==> config.mk <==
export PLATFORM = asap7
export DESIGN_NAME = id_ex_skid_stage
export DESIGN_NICKNAME = d
export VERILOG_FILES = /design/src/rtl/id_ex_skid_stage.sv
export SDC_FILE = /design/constraint.sdc
export NUM_CORES = 1
export LEC_CHECK = 0
export ABC_AREA = 1
export BUFFER_PORTS_ARGS = -buffer_cell BUFx3_ASAP7_75t_R
export CAP_MARGIN = 5
export CORE_ASPECT_RATIO = 0.75
export CORE_UTILIZATION = 55
export CORNER = BC
export CTS_BUF_LIST = BUFx8_ASAP7_75t_R BUFx16f_ASAP7_75t_R
export CTS_CLUSTER_DIAMETER = 8
export DETAILED_ROUTE_END_ITERATION = 8
export HOLD_SLACK_MARGIN = 15.0
export MAX_ROUTING_LAYER = M5
export PLACE_DENSITY_LB_ADDON = 0.25
export SLEW_MARGIN = 0
export SYNTH_ARGS = -nofsm -noshare
export SYNTH_HDL_FRONTEND = slang
export SYNTH_SLANG_ARGS = --single-unit
==> constraint.sdc <==
# times in ps, capacitances in fF
create_clock -name clk -period 710 [get_ports clk]
set_input_delay 142 -clock clk [delete_from_list [all_inputs] [get_ports clk]]
set_output_delay 142 -clock clk [all_outputs]
set_load 2 [all_outputs]
==> src/rtl/id_ex_skid_stage.sv <==
// ID->EX pipeline stage: valid/ready handshake with a main + skid entry, branch flush,
// and saturating stall/flush statistics. All handshake outputs come straight from registers.
module id_ex_skid_stage #(
    parameter int CTRL_W    = 7,
    parameter int DATA_W    = 148,
    parameter int CNT_W     = 16,
    parameter bit ZERO_DATA = 1'b1
) (
    input  logic              clk,
    input  logic              rst,
    input  logic              flush,
    input  logic              in_valid,
    output logic              in_ready,
    input  logic [CTRL_W-1:0] in_ctrl,
    input  logic [DATA_W-1:0] in_data,
    output logic              out_valid,
    input  logic              out_ready,
    output logic [CTRL_W-1:0] out_ctrl,
    output logic [DATA_W-1:0] out_data,
    output logic [1:0]        occupancy,
    output logic [CNT_W-1:0]  stall_cnt,
    output logic [CNT_W-1:0]  flush_cnt
);

    localparam logic [CNT_W-1:0] CNT_MAX = {CNT_W{1'b1}};

    logic              main_valid, skid_valid;
    logic [CTRL_W-1:0] main_ctrl, skid_ctrl;
    logic [DATA_W-1:0] main_data, skid_data;

    logic              push, pop;
    logic [CNT_W+1:0]  flush_sum;

    // skid_valid implies main_valid, so the two bits encode 0/1/2 directly.
    assign occupancy = {main_valid & skid_valid, main_valid ^ skid_valid};
    assign in_ready  = ~skid_valid;
    assign out_valid = main_valid;
    assign out_ctrl  = main_ctrl;
    assign out_data  = main_data;

    assign push      = in_valid & in_ready & ~flush;
    assign pop       = main_valid & out_ready;
    assign flush_sum = {2'b00, flush_cnt} + (CNT_W + 2)'(occupancy);

    // NOTE: all state here uses non-blocking assignments so every register samples
    // pre-edge values; blocking would let main see the skid's new contents in the same edge.
    always_ff @(posedge clk) begin
        if (rst) begin
            main_valid <= 1'b0;
            skid_valid <= 1'b0;
            main_ctrl  <= '0;
            skid_ctrl  <= '0;
            main_data  <= '0;
            skid_data  <= '0;
            stall_cnt  <= '0;
            flush_cnt  <= '0;
        end else if (flush) begin
            main_valid <= 1'b0;
            skid_valid <= 1'b0;
            main_ctrl  <= '0;
            skid_ctrl  <= '0;
            if (ZERO_DATA) begin
                main_data <= '0;
                skid_data <= '0;
            end
            flush_cnt <= (flush_sum > (CNT_W + 2)'(CNT_MAX)) ? CNT_MAX : flush_sum[CNT_W-1:0];
        end else begin
            if (main_valid && !out_ready && stall_cnt != CNT_MAX)
                stall_cnt <= stall_cnt + CNT_W'(1);

            if (skid_valid) begin
                // Full: in_ready is low, so only a pop can move things along.
                if (pop) begin
                    main_ctrl  <= skid_ctrl;
                    main_data  <= skid_data;
                    skid_valid <= 1'b0;
                    skid_ctrl  <= '0;
                end
            end else if (main_valid) begin
                if (push && pop) begin
                    main_ctrl <= in_ctrl;
                    main_data <= in_data;
                end else if (push) begin
                    skid_valid <= 1'b1;
                    skid_ctrl  <= in_ctrl;
                    skid_data  <= in_data;
                end else if (pop) begin
                    main_valid <= 1'b0;
                    main_ctrl  <= '0;
                end
            end else if (push) begin
                main_valid <= 1'b1;
                main_ctrl  <= in_ctrl;
                main_data  <= in_data;
            end
        end
    end

endmodule
==> asap7_excerpts/config.mk <==
# Excerpt of asap7/config.mk
# A value set with ?= is a default, which the design's own settings replace.
export DONT_USE_CELLS          = *x1p*_ASAP7* *xp*_ASAP7*
export DONT_USE_CELLS          += SDF* ICG*
export MIN_ROUTING_LAYER       ?= M2
export MIN_CLK_ROUTING_LAYER   ?= M4
export MAX_ROUTING_LAYER       ?= M7
==> asap7_excerpts/tech.lef <==
# Excerpt of asap7/lef/asap7_tech_1x_201209.lef
LAYER M1
  TYPE ROUTING ;
  DIRECTION VERTICAL ;
  PITCH 0.036 ;
  WIDTH 0.018 ;
END M1
LAYER M2
  TYPE ROUTING ;
  DIRECTION HORIZONTAL ;
  WIDTH 0.018 ;
  PITCH 0.045 0.036 ;
END M2
LAYER M3
  TYPE ROUTING ;
  DIRECTION VERTICAL ;
  PITCH 0.036 ;
  WIDTH 0.018 ;
END M3
LAYER M4
  TYPE ROUTING ;
  DIRECTION HORIZONTAL ;
  PITCH 0.048 ;
  WIDTH 0.024 ;
END M4
LAYER M5
  TYPE ROUTING ;
  DIRECTION VERTICAL ;
  PITCH 0.048 ;
  WIDTH 0.024 ;
END M5
LAYER M6
  TYPE ROUTING ;
  DIRECTION HORIZONTAL ;
  PITCH 0.064 ;
  WIDTH 0.032 ;
END M6
LAYER M7
  TYPE ROUTING ;
  DIRECTION VERTICAL ;
  PITCH 0.064 ;
  WIDTH 0.032 ;
  TYPE ROUTING ;
  DIRECTION VERTICAL ;
END M7
# Excerpt of asap7/lef/asap7sc7p5t_28_R_1x_220121a.lef
SITE asap7sc7p5t
  CLASS CORE ;
  SIZE 0.054 BY 0.270 ;
END asap7sc7p5t
==> asap7_excerpts/setRC.tcl <==
# Excerpt of asap7/setRC.tcl
# kohm/um and fF/um, for estimates until the routed wires are extracted.
set_layer_rc -layer M2 -resistance 4.62311E-02 -capacitance 1.84542E-01
set_layer_rc -layer M3 -resistance 3.63251E-02 -capacitance 1.53955E-01
set_layer_rc -layer M4 -resistance 2.03083E-02 -capacitance 1.89434E-01
set_layer_rc -layer M5 -resistance 1.93005E-02 -capacitance 1.71593E-01
set_layer_rc -layer M6 -resistance 1.18619E-02 -capacitance 1.76146E-01
set_layer_rc -layer M7 -resistance 1.25311E-02 -capacitance 1.47030E-01
set_wire_rc -signal -resistance 3.23151E-02 -capacitance 1.73323E-01
set_wire_rc -clock -resistance 5.13971E-02 -capacitance 1.44549E-01
==> asap7_excerpts/cells.lib <==
/* An excerpt, not the whole library; the values are those that the flow read. Cells: for some kinds
   of gate, the type with the most total area after synthesis (run 1). Some cells of the worst setup
   path after synthesis (run 1) are included. Delay tables are given for some arcs of that path, cut
   to the rows and columns near its slews and loads. Further tables are examples, with their first
   few index points only. All files have the units and conditions of the first. Other cells,
   attributes and tables are omitted. */
/* asap7/lib/NLDM/asap7sc7p5t_INVBUF_RVT_FF_nldm_220122.lib.gz */
library (asap7sc7p5t_INVBUF_RVT_FF_nldm_211120) {
  delay_model : table_lookup;
  capacitive_load_unit (1,ff);
  leakage_power_unit : "1pW";
  time_unit : "1ps";
  voltage_unit : "1V";
  nom_temperature : 0;
  nom_voltage : 0.77;
  operating_conditions (PVT_0P77V_0C) {
    process : 1;
    temperature : 0;
    voltage : 0.77;
  }
  lu_table_template (delay_template_7x7_x1) {
    variable_1 : input_net_transition;
    variable_2 : total_output_net_capacitance;
  }
  cell (BUFx2_ASAP7_75t_R) {
    area : 0.0729;
    pin (Y) {
      direction : output;
      function : "A";
      timing () {
        related_pin : "A";
        timing_sense : positive_unate;
        timing_type : combinational;
        cell_rise (delay_template_7x7_x1) {
          index_1 ("10, 20, 40");
          index_2 ("2.88, 5.76");
          values ( \
            "16.6819, 20.7855", \
            "19.4002, 23.4934", \
            "23.184, 27.2907" \
          );
        }
      }
    }
    pin (A) {
      direction : input;
      capacitance : 0.577042;
    }
  }
  cell (BUFx3_ASAP7_75t_R) {
    area : 0.08748;
    pin (Y) {
      direction : output;
      function : "A";
      timing () {
        related_pin : "A";
        timing_sense : positive_unate;
        timing_type : combinational;
        cell_rise (delay_template_7x7_x1) {
          index_1 ("5, 10, 20, 40, 80");
          index_2 ("5.76, 11.52");
          values ( \
            "16.1685, 21.4832", \
            "17.6644, 22.9715", \
            "20.3944, 25.6585", \
            "24.0605, 29.4169", \
            "28.8689, 34.2457" \
          );
        }
        cell_fall (delay_template_7x7_x1) {
          index_1 ("5, 10");
          index_2 ("2.88, 5.76, 11.52");
          values ( \
            "13.7857, 16.5021, 21.2998", \
            "15.4008, 18.1104, 22.91" \
          );
        }
      }
    }
    pin (A) {
      direction : input;
      capacitance : 0.693513;
    }
  }
  cell (INVx1_ASAP7_75t_R) {
    area : 0.04374;
    leakage_power () {
      value : 32.6162;
    }
    pin (Y) {
      direction : output;
      function : "!A";
    }
    pin (A) {
      direction : input;
      capacitance : 0.683716;
    }
  }
  cell (INVx2_ASAP7_75t_R) {
    area : 0.05832;
    pin (Y) {
      direction : output;
      function : "!A";
      timing () {
        related_pin : "A";
        timing_sense : negative_unate;
        timing_type : combinational;
        cell_fall (delay_template_7x7_x1) {
          index_1 ("20, 40");
          index_2 ("1.44, 2.88");
          values ( \
            "7.02784, 9.84565", \
            "8.81972, 12.6278" \
          );
        }
      }
    }
    pin (A) {
      direction : input;
      capacitance : 1.32045;
    }
  }
}
/* asap7/lib/NLDM/asap7sc7p5t_OA_RVT_FF_nldm_211120.lib.gz */
library (asap7sc7p5t_OA_RVT_FF_nldm_211120) {
  lu_table_template (delay_template_7x7_x1) {
    variable_1 : input_net_transition;
    variable_2 : total_output_net_capacitance;
  }
  cell (OA211x2_ASAP7_75t_R) {
    area : 0.11664;
    leakage_power () {
      value : 109.87;
    }
    pin (Y) {
      direction : output;
      function : "(A1 * B * C) + (A2 * B * C)";
      timing () {
        related_pin : "A2";
        timing_sense : positive_unate;
        timing_type : combinational;
        cell_rise (delay_template_7x7_x1) {
          index_1 ("20, 40");
          index_2 ("1.44, 2.88, 5.76");
          values ( \
            "22.9453, 25.7867, 30.5321", \
            "27.1119, 30.025, 34.8583" \
          );
        }
      }
    }
    pin (A1) {
      direction : input;
      capacitance : 0.541166;
    }
    pin (A2) {
      direction : input;
      capacitance : 0.570419;
    }
    pin (B) {
      direction : input;
      capacitance : 0.437017;
    }
    pin (C) {
      direction : input;
      capacitance : 0.447261;
    }
  }
}
/* asap7/lib/NLDM/asap7sc7p5t_SIMPLE_RVT_FF_nldm_211120.lib.gz */
library (asap7sc7p5t_SIMPLE_RVT_FF_nldm_250407) {
  lu_table_template (delay_template_7x7) {
    variable_1 : input_net_transition;
    variable_2 : total_output_net_capacitance;
  }
  power_lut_template (power_template_7x7) {
    variable_1 : input_transition_time;
    variable_2 : total_output_net_capacitance;
  }
  cell (AND2x4_ASAP7_75t_R) {
    area : 0.1458;
    pin (Y) {
      direction : output;
      function : "(A * B)";
      timing () {
        related_pin : "B";
        timing_sense : positive_unate;
        timing_type : combinational;
        cell_fall (delay_template_7x7) {
          index_1 ("10, 20");
          index_2 ("2.88, 5.76");
          values ( \
            "15.0591, 17.2763", \
            "18.1853, 20.4022" \
          );
        }
      }
    }
    pin (A) {
      direction : input;
      capacitance : 1.12829;
    }
    pin (B) {
      direction : input;
      capacitance : 1.0873;
    }
  }
  cell (NAND2x1_ASAP7_75t_R) {
    area : 0.08748;
    cell_leakage_power : 73.0228;
    leakage_power () {
      value : 73.0228;
    }
    pin (Y) {
      direction : output;
      function : "(!A) + (!B)";
      internal_power () {
        related_pin : "B";
        rise_power (power_template_7x7) {
          index_1 ("5, 10");
          index_2 ("0.72, 1.44");
          values ( \
            "0.258992, 0.283162", \
            "0.236216, 0.257186" \
          );
        }
      }
    }
    pin (A) {
      direction : input;
      capacitance : 1.07898;
    }
    pin (B) {
      direction : input;
      capacitance : 1.08055;
    }
  }
  cell (NAND2x2_ASAP7_75t_R) {
    area : 0.1458;
    pin (Y) {
      direction : output;
      function : "(!A) + (!B)";
      timing () {
        related_pin : "B";
        timing_sense : negative_unate;
        timing_type : combinational;
        cell_rise (delay_template_7x7) {
          index_1 ("5, 10, 20");
          index_2 ("5.76, 11.52");
          values ( \
            "12.4331, 20.1678", \
            "14.0515, 21.8378", \
            "17.418, 25.23" \
          );
        }
      }
    }
    pin (A) {
      direction : input;
      capacitance : 2.09909;
    }
    pin (B) {
      direction : input;
      capacitance : 2.22176;
    }
  }
}
/* asap7/lib/NLDM/asap7sc7p5t_SEQ_RVT_FF_nldm_220123.lib */
library (asap7sc7p5t_SEQ_RVT_FF_nldm_220123) {
  power_lut_template (passive_power_template_7x1) {
    variable_1 : input_transition_time;
  }
  cell (DFFHQNx1_ASAP7_75t_R) {
    area : 0.2916;
    leakage_power () {
      value : 150.698;
    }
    pin (QN) {
      direction : output;
      function : "IQN";
    }
    pin (CLK) {
      direction : input;
      capacitance : 0.52201;
      internal_power () {
        when : "(!D * !QN)";
        fall_power (passive_power_template_7x1) {
          index_1 ("5, 10, 20");
          values ( \
            "0.729938, 0.724046, 0.718802" \
          );
        }
      }
    }
    pin (D) {
      direction : input;
      capacitance : 0.62135;
    }
    ff (IQN,IQNN) {
      clocked_on : "CLK";
      next_state : "!D";
    }
  }
}
==> Cells and area after synthesis (run 1), for the excerpt's cell types <==
{ "synth_cell_usage": {"columns": ["cell_type", "n", "area_um2"], "rows": [
  ["DFFHQNx1", 344, 100.310],
  ["NAND2x1", 487, 42.603],
  ["OA211x2", 296, 34.525],
  ["INVx1", 201, 8.792],
  ["BUFx2", 109, 7.946],
  ["BUFx3", 12, 1.050],
  ["NAND2x2", 3, 0.437],
  ["INVx2", 5, 0.292],
  ["AND2x4", 1, 0.146],
  ["other types (20)", 352, 38.287],
  ["all cells", 1810, 234.388]
]} }

==> Cell delays on the worst setup path before layout (run 1) <==
OpenSTA, ideal clock, no wires.
{ "synth_path_start": {"path_type": "input port to flip-flop", "input_arrival_ps": 142.0} }
{ "synth_path_arcs": {"columns": ["cell_type", "arc", "edges", "input_transition_ps", "fanout", "output_load_fF", "cell_delay_ps", "out_arrival_ps"], "rows": [
  ["BUFx3", "A->Y", "rise->rise", 0.0, 9, 8.56, 17.3, 159.3],
  ["INVx2", "A->Y", "rise->fall", 20.1, 2, 1.33, 6.8, 166.1],
  ["BUFx3", "A->Y", "fall->fall", 7.9, 10, 8.67, 19.9, 185.9],
  ["AND2x4", "B->Y", "fall->fall", 17.4, 4, 5.33, 19.3, 205.2],
  ["NAND2x2", "B->Y", "fall->rise", 10.6, 9, 6.07, 14.7, 219.9],
  ["BUFx3", "A->Y", "rise->rise", 24.1, 10, 9.28, 24.4, 244.2],
  ["BUFx2", "A->Y", "rise->rise", 21.8, 10, 5.70, 23.8, 268.0],
  ["OA211x2", "A2->Y", "rise->rise", 20.0, 1, 0.62, 21.3, 289.3]
]} }
{ "synth_path_end": {"arrival_ps": 289.3, "required_ps": 694.8, "slack_ps": 405.5} }

==> results.toml, run 1 <==
[sta]
finalCritPeriodShare_pct = 56.3
fin_ws_ps = 310
setup_viol = 0
hold_viol_final = 0
setup_tns_ps = 0
worst_slew_pin_slew_ps = 346
slew-limit-headroom_pct = -7.98
rsz0062_at_grt = "no"
max_freq_mhz = 2500
drv_slew = 43
skew_ps = 6.45
finalCriticalPeriod_ps = 400
holdWs_ps = 40.8

[clock_network]
insertion_delay_ps = 68
htree_num_levels = 1
cts_buffers = 18
cts-root-buf = "BUFx8"
cts_hold_buffers = 0
cts_setup_buffers = 0
cts_tree = "built"
clock_sinks = 344
path_clk_slew_ps = 16
cts_resized = 0
cts_buffer_depth = 3

[floorplanning]
die_x_um = 25.8
coreArea_um2 = 417
rows = 65
initial_core_util_pct = 56.2
dieArea_um2 = 514
ios = 351
die_y_um = 19.9

[place]
io_buffers = 350
placedCellCount = 2159
dp_hpwl_um = 3300
finalWeightedCongestion = 0.607
pre_cts_ws_ps = 291

[finish]
multi_input_comb_area_um2 = 113
seqCellArea_um2 = 100
layout.nets = 2210
num_antenna_cells = 0
drive_above_1_share_pct = 43.6
finalNonFillerCells = 2190
fillCellCount = 2128
area_growth_pct = 13.4

[detailed_routing]
ant_nets = 0
drtIter0Drc = 454
dr.pass1.iters = 4
wire_per_inst_um = 2.15
routed_wl_um = 4710
drcViolationCount = 0
vias = 16300
via_per_inst = 7.43

[synth]
yosysWarnings = 1
ys_seq_elements = 344
syn-mean-instance-area_um2 = 0.129
ys_seq_area_share_pct = 42.8
ys_top_cells_by_area = "DFFHQNx1, NAND2x1, OA211x2"
synth_top_area_share_pct = 42.8
synth_cells = 1810
synthDistinctLibCells = 29
netlist_area_um2 = 234
yosys.area.top_type = "DFFHQNx1"
syn_nets = 1971

[power]
power.total_mw = 1.44
p_per_area_nw_per_um2 = 5430
p_leak_nw = 180
ir_drop_v = 0.00227

[global_routing]
grt_pass1_wl_um = 7320
grt_start_max_net_pins = 139
grt_pass1_vias = 14600
gr-usage-m2_pct = 24.8
grtUsagem4_pct = 3.50
grt_busiest_layer = "M2"
grt_remaining_overflow = 0
grtUsagem3_pct = 20.2
grt_usage_pct = 13.9

[setup_path]
crit_slowest_cell = "DFFHQNx3"
startpoint_type = "flop"
cp_cell_sequence = "AND2x2, AO21x1, AND2x6, BUFx6f, NAND2x1, OA211x2"
cpPeakStageDelay_ps = 85
path_buf_inv = 1
reg2regPathDepth = 6
r2r_start = "skid_valid$_SDFF_PP0_"
crit_family = "simple AND/OR/NAND/NOR gates"
end_kind = "flop"
worst-setup-path-type = "reg2reg"
critPathLaunch = "skid_valid$_SDFF_PP0_"
worst_ep_required_time_ps = 765
cp.depth = 6
worstPathArrival_ps = 455
cp_max_fo = 111

[hold_path]
holdCritStartpoint = "flush_cnt[15]$_SDFFE_PP0P_"
worst_hold_path.num_cells = 1
hold_path_class = "reg2reg"

[run]
maxCapViolCount = 0

[status]
status = "finished, violations left"
violations = "slew limit"
==> worst reg2reg max path: cells and delay by family (launching register included) <==
kind | cells | stage delay (ps)
flops | 1 | 85
simple gates | 3 | 153
buf+inv | 1 | 103
compound gates | 2 | 45
==> where the power goes <==
| part | internal (mW) | switching (mW) | leakage (nW) |
|---|---|---|---|
| sequential | 0.746 | 0.00429 | 56.7 |
| clock | 0.264 | 0.263 | 7.00 |
| combinational | 0.0857 | 0.0805 | 116 |
| total | 1.10 | 0.348 | 180 |
==> worst paths after layout <==
kind | end | slack (ps)
worst max-delay path | out_data[146]$_SDFFE_PP0P_ | 310
worst min-delay path | flush_cnt[15]$_SDFFE_PP0P_ | 41
worst max register to register | out_data[146]$_SDFFE_PP0P_ | 310
worst min register to register | flush_cnt[15]$_SDFFE_PP0P_ | 41
==> cell families after synthesis <==
kind of cell / count (synthesis) / synth area share (%)
adder cells (fa/ha/maj): 1 / 0.0871
AND/OR/NAND/NOR: 565 / 21.5
AO/OA/AOI/OAI: 534 / 25.3
XOR/XNOR: 16 / 1.09
buffers and inverters: 350 / 9.13
flip-flops: 344 / 42.8
==> Yosys cell counts <==
cell and instances:
BUFx3 12, NAND2x2 3, AO21x1 16, BUFx4f 1
NOR3x1 1, OR4x1 3, NOR2x2 4, NAND3x1 3
AO22x1 1, FAx1 1, INVx2 5, AND4x1 4
XOR2x2 16, DFFHQNx1 344, OAI21x1 16, AND2x2 9
OAI22x1 1, NAND3x2 1, OA211x2 296, OA21x2 168
NOR2x1 39, AOI21x1 36, AND2x4 1, OR2x2 1
BUFx2 109, AND3x1 9, INVx1 201, BUFx6f 22
NAND2x1 487
==> flip-flops by register name, summed over array words and instances, names as in the netlist <==
| name | count |
|---|---|
| stall_cnt | 16 |
| flush_cnt | 16 |
| out_data | 148 |
| skid_data | 148 |
| out_valid | 1 |
| skid_valid | 1 |
| out_ctrl | 7 |
| skid_ctrl | 7 |
==> stage by stage <==
step / util, % / instance area, µm²
finish: 63.8 / 266
global route: 63.8 / 266
CTS: 63.8 / 266
detailed placement: 61.9 / 258
global placement: 61.9 / 258
floorplan: - / 234
==> cells in the final DEF (no fill, tap or decap), drive strengths merged, types with 2 or more instances in the layout <==
master   netlist  final
INV          206    212
OAI21         16     16
AO21          16     16
OA211        296    296
NOR2          43     43
AND4           4      4
BUF          144    386
AND2          10     10
NAND3          4      4
OA21         168    168
AOI21         36     36
XOR2          16     16
CKINVDC        0      2
OR4            3      3
DFFHQN       344    344
NAND2        490    490
AND3           9      9
==> per-layer routing <==
layer | share of wire, % | vias to the layer above | wire length, µm
M7 | 0 | - | 0
M6 | 0 | 0 | 0
M5 | 6.9 | 0 | 325
M4 | 8.9 | 287 | 417
M3 | 45 | 859 | 2140
M2 | 39 | 8709 | 1830
M1 | - | 6424 | -
==> final cells by class <==
cell class	instances	area share (%)
well taps	130	1.43
clock inverters	8	0.411
clock buffers	23	2.45
repair buffers	363	12.1
multi-input cells	1116	42.4
flip-flops and latches	344	37.7
inverters	206	3.42
No activity file was read; power rests on OpenSTA's default activity.
==> run 2, diff against run 1 <==
--- a/config.mk
+++ b/config.mk
@@ -5,11 +5,11 @@
 export SDC_FILE = /design/constraint.sdc
 export NUM_CORES = 1
 export LEC_CHECK = 0
-export ABC_AREA = 1
+export ABC_AREA = 0
 export BUFFER_PORTS_ARGS = -buffer_cell BUFx3_ASAP7_75t_R
 export CAP_MARGIN = 5
 export CORE_ASPECT_RATIO = 0.75
-export CORE_UTILIZATION = 55
+export CORE_UTILIZATION = 51
 export CORNER = BC
 export CTS_BUF_LIST = BUFx8_ASAP7_75t_R BUFx16f_ASAP7_75t_R
 export CTS_CLUSTER_DIAMETER = 8
==> constraint.sdc (replaced) <==
# times in ps, capacitances in fF
create_clock -name clk -period 320 [get_ports clk]
set_input_delay 64 -clock clk [delete_from_list [all_inputs] [get_ports clk]]
set_output_delay 64 -clock clk [all_outputs]
set_load 2 [all_outputs]
==> run 2 against run 1 <==
  * Worst hold slack got worse by 22 ps
  * Critical path type unchanged
  * Register-to-register slack got worse by 290 ps
  * The run now ends clean
  * Via count rose by 1.5%
  * Largest cell class unchanged
==> results.toml, run 2 <==
[clock_network]
cts-root-buf = "BUFx8"
cts_tree = "built"
cts_setup_buffers = 0
cts_buffer_depth = 3
insertion_delay_ps = 69
cts_buffers = 19
clock_sinks = 344
path_clk_slew_ps = 19
htree_num_levels = 1

[hold_path]
hold_path_class = "in2reg"

[finish]
num_antenna_cells = 0
finalNonFillerCells = 2313
drive_above_1_share_pct = 42.2
final_cell_mix = "BUFx3, DFFHQNx1, NAND2x1, OA211x2, INVx1"
layout.nets = 2328
area_growth_pct = 21.6
layout_commonest_cell = "BUFx3"
multi_input_comb_area_um2 = 105
seqCellArea_um2 = 100
fillCellCount = 2152

[synth]
synth_cells = 1753
yosysMostFrequentCell = "DFFHQNx1"
ys_top_cells_by_area = "DFFHQNx1, OA211x2, NAND2x1"
async_flop_share_pct = 0
yosysWarnings = 1
syn-mean-instance-area_um2 = 0.128
synth_common_cells = "DFFHQNx1, NAND2x1, OA211x2, INVx1, AO21x1"
synthFlopType = "DFFHQNx1"
ys_seq_elements = 344
netlist_area_um2 = 225
synthDistinctLibCells = 25
synth_top_area_share_pct = 44.6
yosys.area.top_type = "DFFHQNx1"
syn_nets = 1914
ys_seq_area_share_pct = 44.6

[floorplanning]
die_y_um = 20.2
rows = 67
initial_core_util_pct = 51.3
dieArea_um2 = 529
ios = 351
die_x_um = 26.2
coreArea_um2 = 438

[detailed_routing]
dr.pass1.iters = 4
vias = 16500
routed_wl_um = 4730
ant_nets = 0
via_per_inst = 7.14
wire_per_inst_um = 2.04
drcViolationCount = 0
drtIter0Drc = 401

[status]
status = "completed"

[sta]
setup_tns_ps = 0
drv_slew = 0
rsz0062_at_grt = "no"
hold_viol_final = 0
slew-limit-headroom_pct = 49.7
finalCritPeriodShare_pct = 93.1
setup_viol = 0
max_freq_mhz = 3360
worst_slew_pin_slew_ps = 161
finalCriticalPeriod_ps = 298
skew_ps = 8.50

[place]
finalWeightedCongestion = 0.610
dp_hpwl_um = 3220
placedCellCount = 2131
io_buffers = 350

[global_routing]
grt_usage_pct = 13.4
grt_remaining_overflow = 0
grt_pass1_vias = 15500
grt_start_max_net_pins = 247
grt_pass1_wl_um = 7480

[setup_path]
end_kind = "flop"
worstPathArrival_ps = 355
worst_ep_required_time_ps = 377
cp_max_fo = 8
startpoint_type = "flop"
worst-setup-path-type = "reg2reg"

[run]
maxCapViolCount = 0

[power]
power.total_mw = 3.32
p_per_area_nw_per_um2 = 12200
ir_drop_v = 0.00545
p_leak_nw = 176
## run 2: changes by cell type after synthesis, sizes merged, moves of 7 or more
cell	delta
AND3	+16
AO21	+150
AOI21	-21
INV	-13
NAND2	-172
NOR2	+112
OA21	-154
OR3	+17
OR4	+7
XNOR2	+13
XOR2	-15
## run 2: final cells by class
cell class | instances | share of cell area [%]
clock buffers | 26 | 2.62
clock inverters | 7 | 0.630
inverters | 193 | 3.10
multi-input cells | 1070 | 38.4
flip-flops and latches | 344 | 36.7
well taps | 134 | 1.43
repair buffers | 539 | 17.1
## run 2: kinds of logic after synthesis
logic type / Yosys count / share of synthesized area (%)
adders and majority gates: 1 / 0.0909
and+or+nand+nor: 546 / 21.4
xor gates and xnor gates: 14 / 0.999
buffers and inverters: 339 / 8.64
AOI/OAI and AO/OA: 509 / 24.2
DFF: 344 / 44.6
## run 2: final timing paths
| kind | from | to | slack (ps) | depth (start not counted) |
|---|---|---|---|---|
| hold reg to reg | stall_cnt[15]$_SDFFE_PP0P_ | stall_cnt[15]$_SDFFE_PP0P_ | 40 | 1 |
| setup / recovery | skid_valid$_SDFF_PP0_ | flush_cnt[11]$_SDFFE_PP0P_ | 22 | 8 |
| hold / removal | in_ctrl[0] | skid_ctrl[0]$_SDFFE_PP0P_ | 19 | 3 |
| setup reg to reg | skid_valid$_SDFF_PP0_ | flush_cnt[11]$_SDFFE_PP0P_ | 22 | 8 |
## run 2: per-stage QoR
stage / utilization (%) / setup WS [ps] / hold slack [ps] / area [µm²]
after floorplan: - / 21.3 / 37.2 / 225
after global placement: 57.8 / 31.8 / 38.6 / 253
after detailed placement: 57.8 / 27.9 / 39.5 / 253
after CTS: 62.1 / 24.2 / 15.0 / 272
after global routing: 62.5 / 11.0 / 15.1 / 273
final: 62.5 / 22.2 / 18.9 / 273
## run 2: timing repair
action,in CTS,in global routing
setup endpoints to repair,0,31
hold endpoints to repair,133,15
resized for setup,0,0
hold buffers,133,15
## run 2: critical path: stages, from the launching register on
cell      delay [ps]
DFFHQNx3          58
XOR2x2            30
AND2x2            17
FAx1              20
OR5x1             39
OR4x1             33
OR4x1             49
BUFx6f            26
AOI21x1            9
## run 2: where the power goes
group | total, mW | internal [mW] | switching [mW]
logic | 0.375 | 0.204 | 0.170
clock network | 1.27 | 0.652 | 0.618
registers | 1.68 | 1.66 | 0.0208
total | 3.32 | 2.51 | 0.809
## run 2: layer usage
metal / share of wire (%) / vias up / GRT usage (%) / wire length, µm
M1: - / 6647 / - / -
M2: 39 / 8716 / 24.2 / 1840
M3: 48 / 870 / 20.0 / 2250
M4: 7.3 / 288 / 2.54 / 346
M5: 6.2 / 0 / 3.94 / 291
M6: 0 / 0 / - / 0
M7: 0 / - / - / 0
==> run 3, diff against run 2 <==
--- a/config.mk
+++ b/config.mk
@@ -9,9 +9,9 @@
 export BUFFER_PORTS_ARGS = -buffer_cell BUFx3_ASAP7_75t_R
 export CAP_MARGIN = 5
 export CORE_ASPECT_RATIO = 0.75
-export CORE_UTILIZATION = 51
+export CORE_UTILIZATION = 52
 export CORNER = BC
-export CTS_BUF_LIST = BUFx8_ASAP7_75t_R BUFx16f_ASAP7_75t_R
+export CTS_BUF_LIST = BUFx4_ASAP7_75t_R
 export CTS_CLUSTER_DIAMETER = 8
 export DETAILED_ROUTE_END_ITERATION = 8
 export HOLD_SLACK_MARGIN = 15.0
==> run 3 against run 2 <==
  * Worst hold slack better by 1.5 ps
  * Non-clock buffer count is 65 higher
  * Register-to-register slack better by 5 ps
  * Clock skew is 3.6 ps lower
  * Total power is 0.36% lower
  * Die area is 1.8% lower
  * Setup slack better by 4.7 ps
  * Final area is 1.7% higher
  * First-iteration DRC count is 12% lower
==> results.toml, run 3 (synthesized netlist as in run 2, its figures left out) <==
[clock_network]
cts_buffers = 56
cts_hold_buffers = 156
cts_tree = "built"
cts_buffer_depth = 3
cts_setup_buffers = 0
clock_sinks = 344
htree_num_levels = 2
insertion_delay_ps = 74
path_clk_slew_ps = 15
cts-root-buf = "BUFx4"
cts_resized = 0

[global_routing]
grt_pass1_vias = 15900
grt_remaining_overflow = 0
grt_start_max_net_pins = 109
grt_pass1_wl_um = 7600
grt_usage_pct = 14.0

[setup_path]
crit_slowest_cell = "DFFHQNx3"
cp.depth = 5
reg2regPathDepth = 5
r2r_end = "out_data[85]$_SDFFE_PP0P_"
cpMostUsedCell = "BUFx6f"
cp_cell_sequence = "BUFx6f, BUFx6f, NOR2x1, AO21x1, OA211x2"
worst_ep_required_time_ps = 391
cp_max_fo = 108
r2r_start = "skid_valid$_SDFF_PP0_"
startpoint_type = "flop"
end_kind = "flop"
rrSetupSlack_ps = 27
worst-setup-path-type = "reg2reg"
path_buf_inv = 2
crit_family = "buffers and inverters"
cpPeakStageDelay_ps = 51
crit_end = "out_data[85]$_SDFFE_PP0P_"
worstPathArrival_ps = 364
critPathLaunch = "skid_valid$_SDFF_PP0_"

[sta]
hold_viol_final = 0
slew-limit-headroom_pct = 23.0
drv_slew = 0
finalCriticalPeriod_ps = 293
setup_viol = 0
rsz0062_at_grt = "no"
holdWs_ps = 20.4
fin_ws_ps = 26.9
max_freq_mhz = 3410
skew_ps = 4.86
worst_slew_pin_slew_ps = 246
setup_tns_ps = 0
finalCritPeriodShare_pct = 91.6

[floorplanning]
ios = 351
rows = 66
die_x_um = 26.0
dieArea_um2 = 520
die_y_um = 20.0
initial_core_util_pct = 52.7
coreArea_um2 = 426

[finish]
design_area_um2 = 278
layout.nets = 2430
drive_above_1_share_pct = 45.6
final_cell_mix = "BUFx3, DFFHQNx1, NAND2x1, OA211x2, BUFx2"
area_growth_pct = 23.8
num_antenna_cells = 0
layout_commonest_cell = "BUFx3"

[place]
placed_cell_area_um2 = 253
io_buffers = 350
finalWeightedCongestion = 0.599
pre_cts_ws_ps = 34.1
dp_hpwl_um = 3260

[hold_path]
hold_path_class = "in2reg"

[power]
ir_drop_v = 0.00301
p_per_area_nw_per_um2 = 11900
p_leak_nw = 176
power.total_mw = 3.31

[detailed_routing]
drcViolationCount = 0
wire_per_inst_um = 1.98
m4_length_um = 450
wl_m2_um = 1840
ant_nets = 0
vias = 17200
drtIter0Drc = 353
routed_wl_um = 4850
via_per_inst = 7.01
m3_length_um = 2300
dr.pass1.iters = 4

[run]
maxCapViolCount = 0

[status]
status = "completed"
-- run 3: cell types whose count changed in the layout (fill, tap and decap cells not counted), moves of 2 or more --
cell,delta
BUFx4,+83
BUFx2,+66
INVx2,+20
BUFx16f,-19
BUFx8,-8
BUFx6f,+4
BUFx24,-2
BUFx3,-2
-- run 3: how the worst min path moves through the flow --
| stage | from | endpoint | slack, ps | cells after the start |
|---|---|---|---|---|
| after global placement | stall_cnt[15]$_SDFFE_PP0P_ | stall_cnt[15]$_SDFFE_PP0P_ | 39 | 1 |
| after global routing | in_data[18] | skid_data[18]$_SDFFE_PP0P_ | 15 | 3 |
| after detailed placement | stall_cnt[15]$_SDFFE_PP0P_ | stall_cnt[15]$_SDFFE_PP0P_ | 40 | 1 |
| after CTS | in_data[143] | skid_data[143]$_SDFFE_PP0P_ | 15 | 3 |
| final | rst | flush_cnt[9]$_SDFFE_PP0P_ | 20 | 3 |
| after floorplan | stall_cnt[15]$_SDFFE_PP0P_ | stall_cnt[15]$_SDFFE_PP0P_ | 37 | 1 |
-- run 3: stage by stage --
step	util [%]	instances
floorplan	-	1753
global placement	59.3	2129
detailed placement	59.3	2129
CTS	64.2	2389
global route	65.2	2447
finish	65.2	2447
-- run 3: power by group --
| part | internal (mW) | total (mW) | switching (mW) |
|---|---|---|---|
| clock | 0.630 | 1.24 | 0.608 |
| combinational | 0.217 | 0.393 | 0.176 |
| sequential | 1.66 | 1.68 | 0.0209 |
| total | 2.51 | 3.31 | 0.804 |
-- run 3: per-layer routing --
layer	global-route usage [%]	share of wire, %	vias up
M3	20.9	47	1000
M4	3.24	9.3	318
M6	-	0	0
M5	3.72	5.4	0
M7	-	0	-
M2	25.0	38	8954
M1	-	-	6885
-- run 3: worst min-delay path, delay by kind of cell --
kind	cells	cell delay (ps)
buffers and inverters	2	33
AO/OA/AOI/OAI	1	9
-- run 3: layout make-up --
type / count / area, µm²
Fill cell: 2095 / 148
Multi-Input combinational cell: 1070 / 105
Clock inverter: 21 / 1.22
Sequential cell: 344 / 100
Timing Repair Buffer: 604 / 50.7
Inverter: 193 / 8.47
Clock buffer: 83 / 8.47
Tap cell: 132 / 3.85
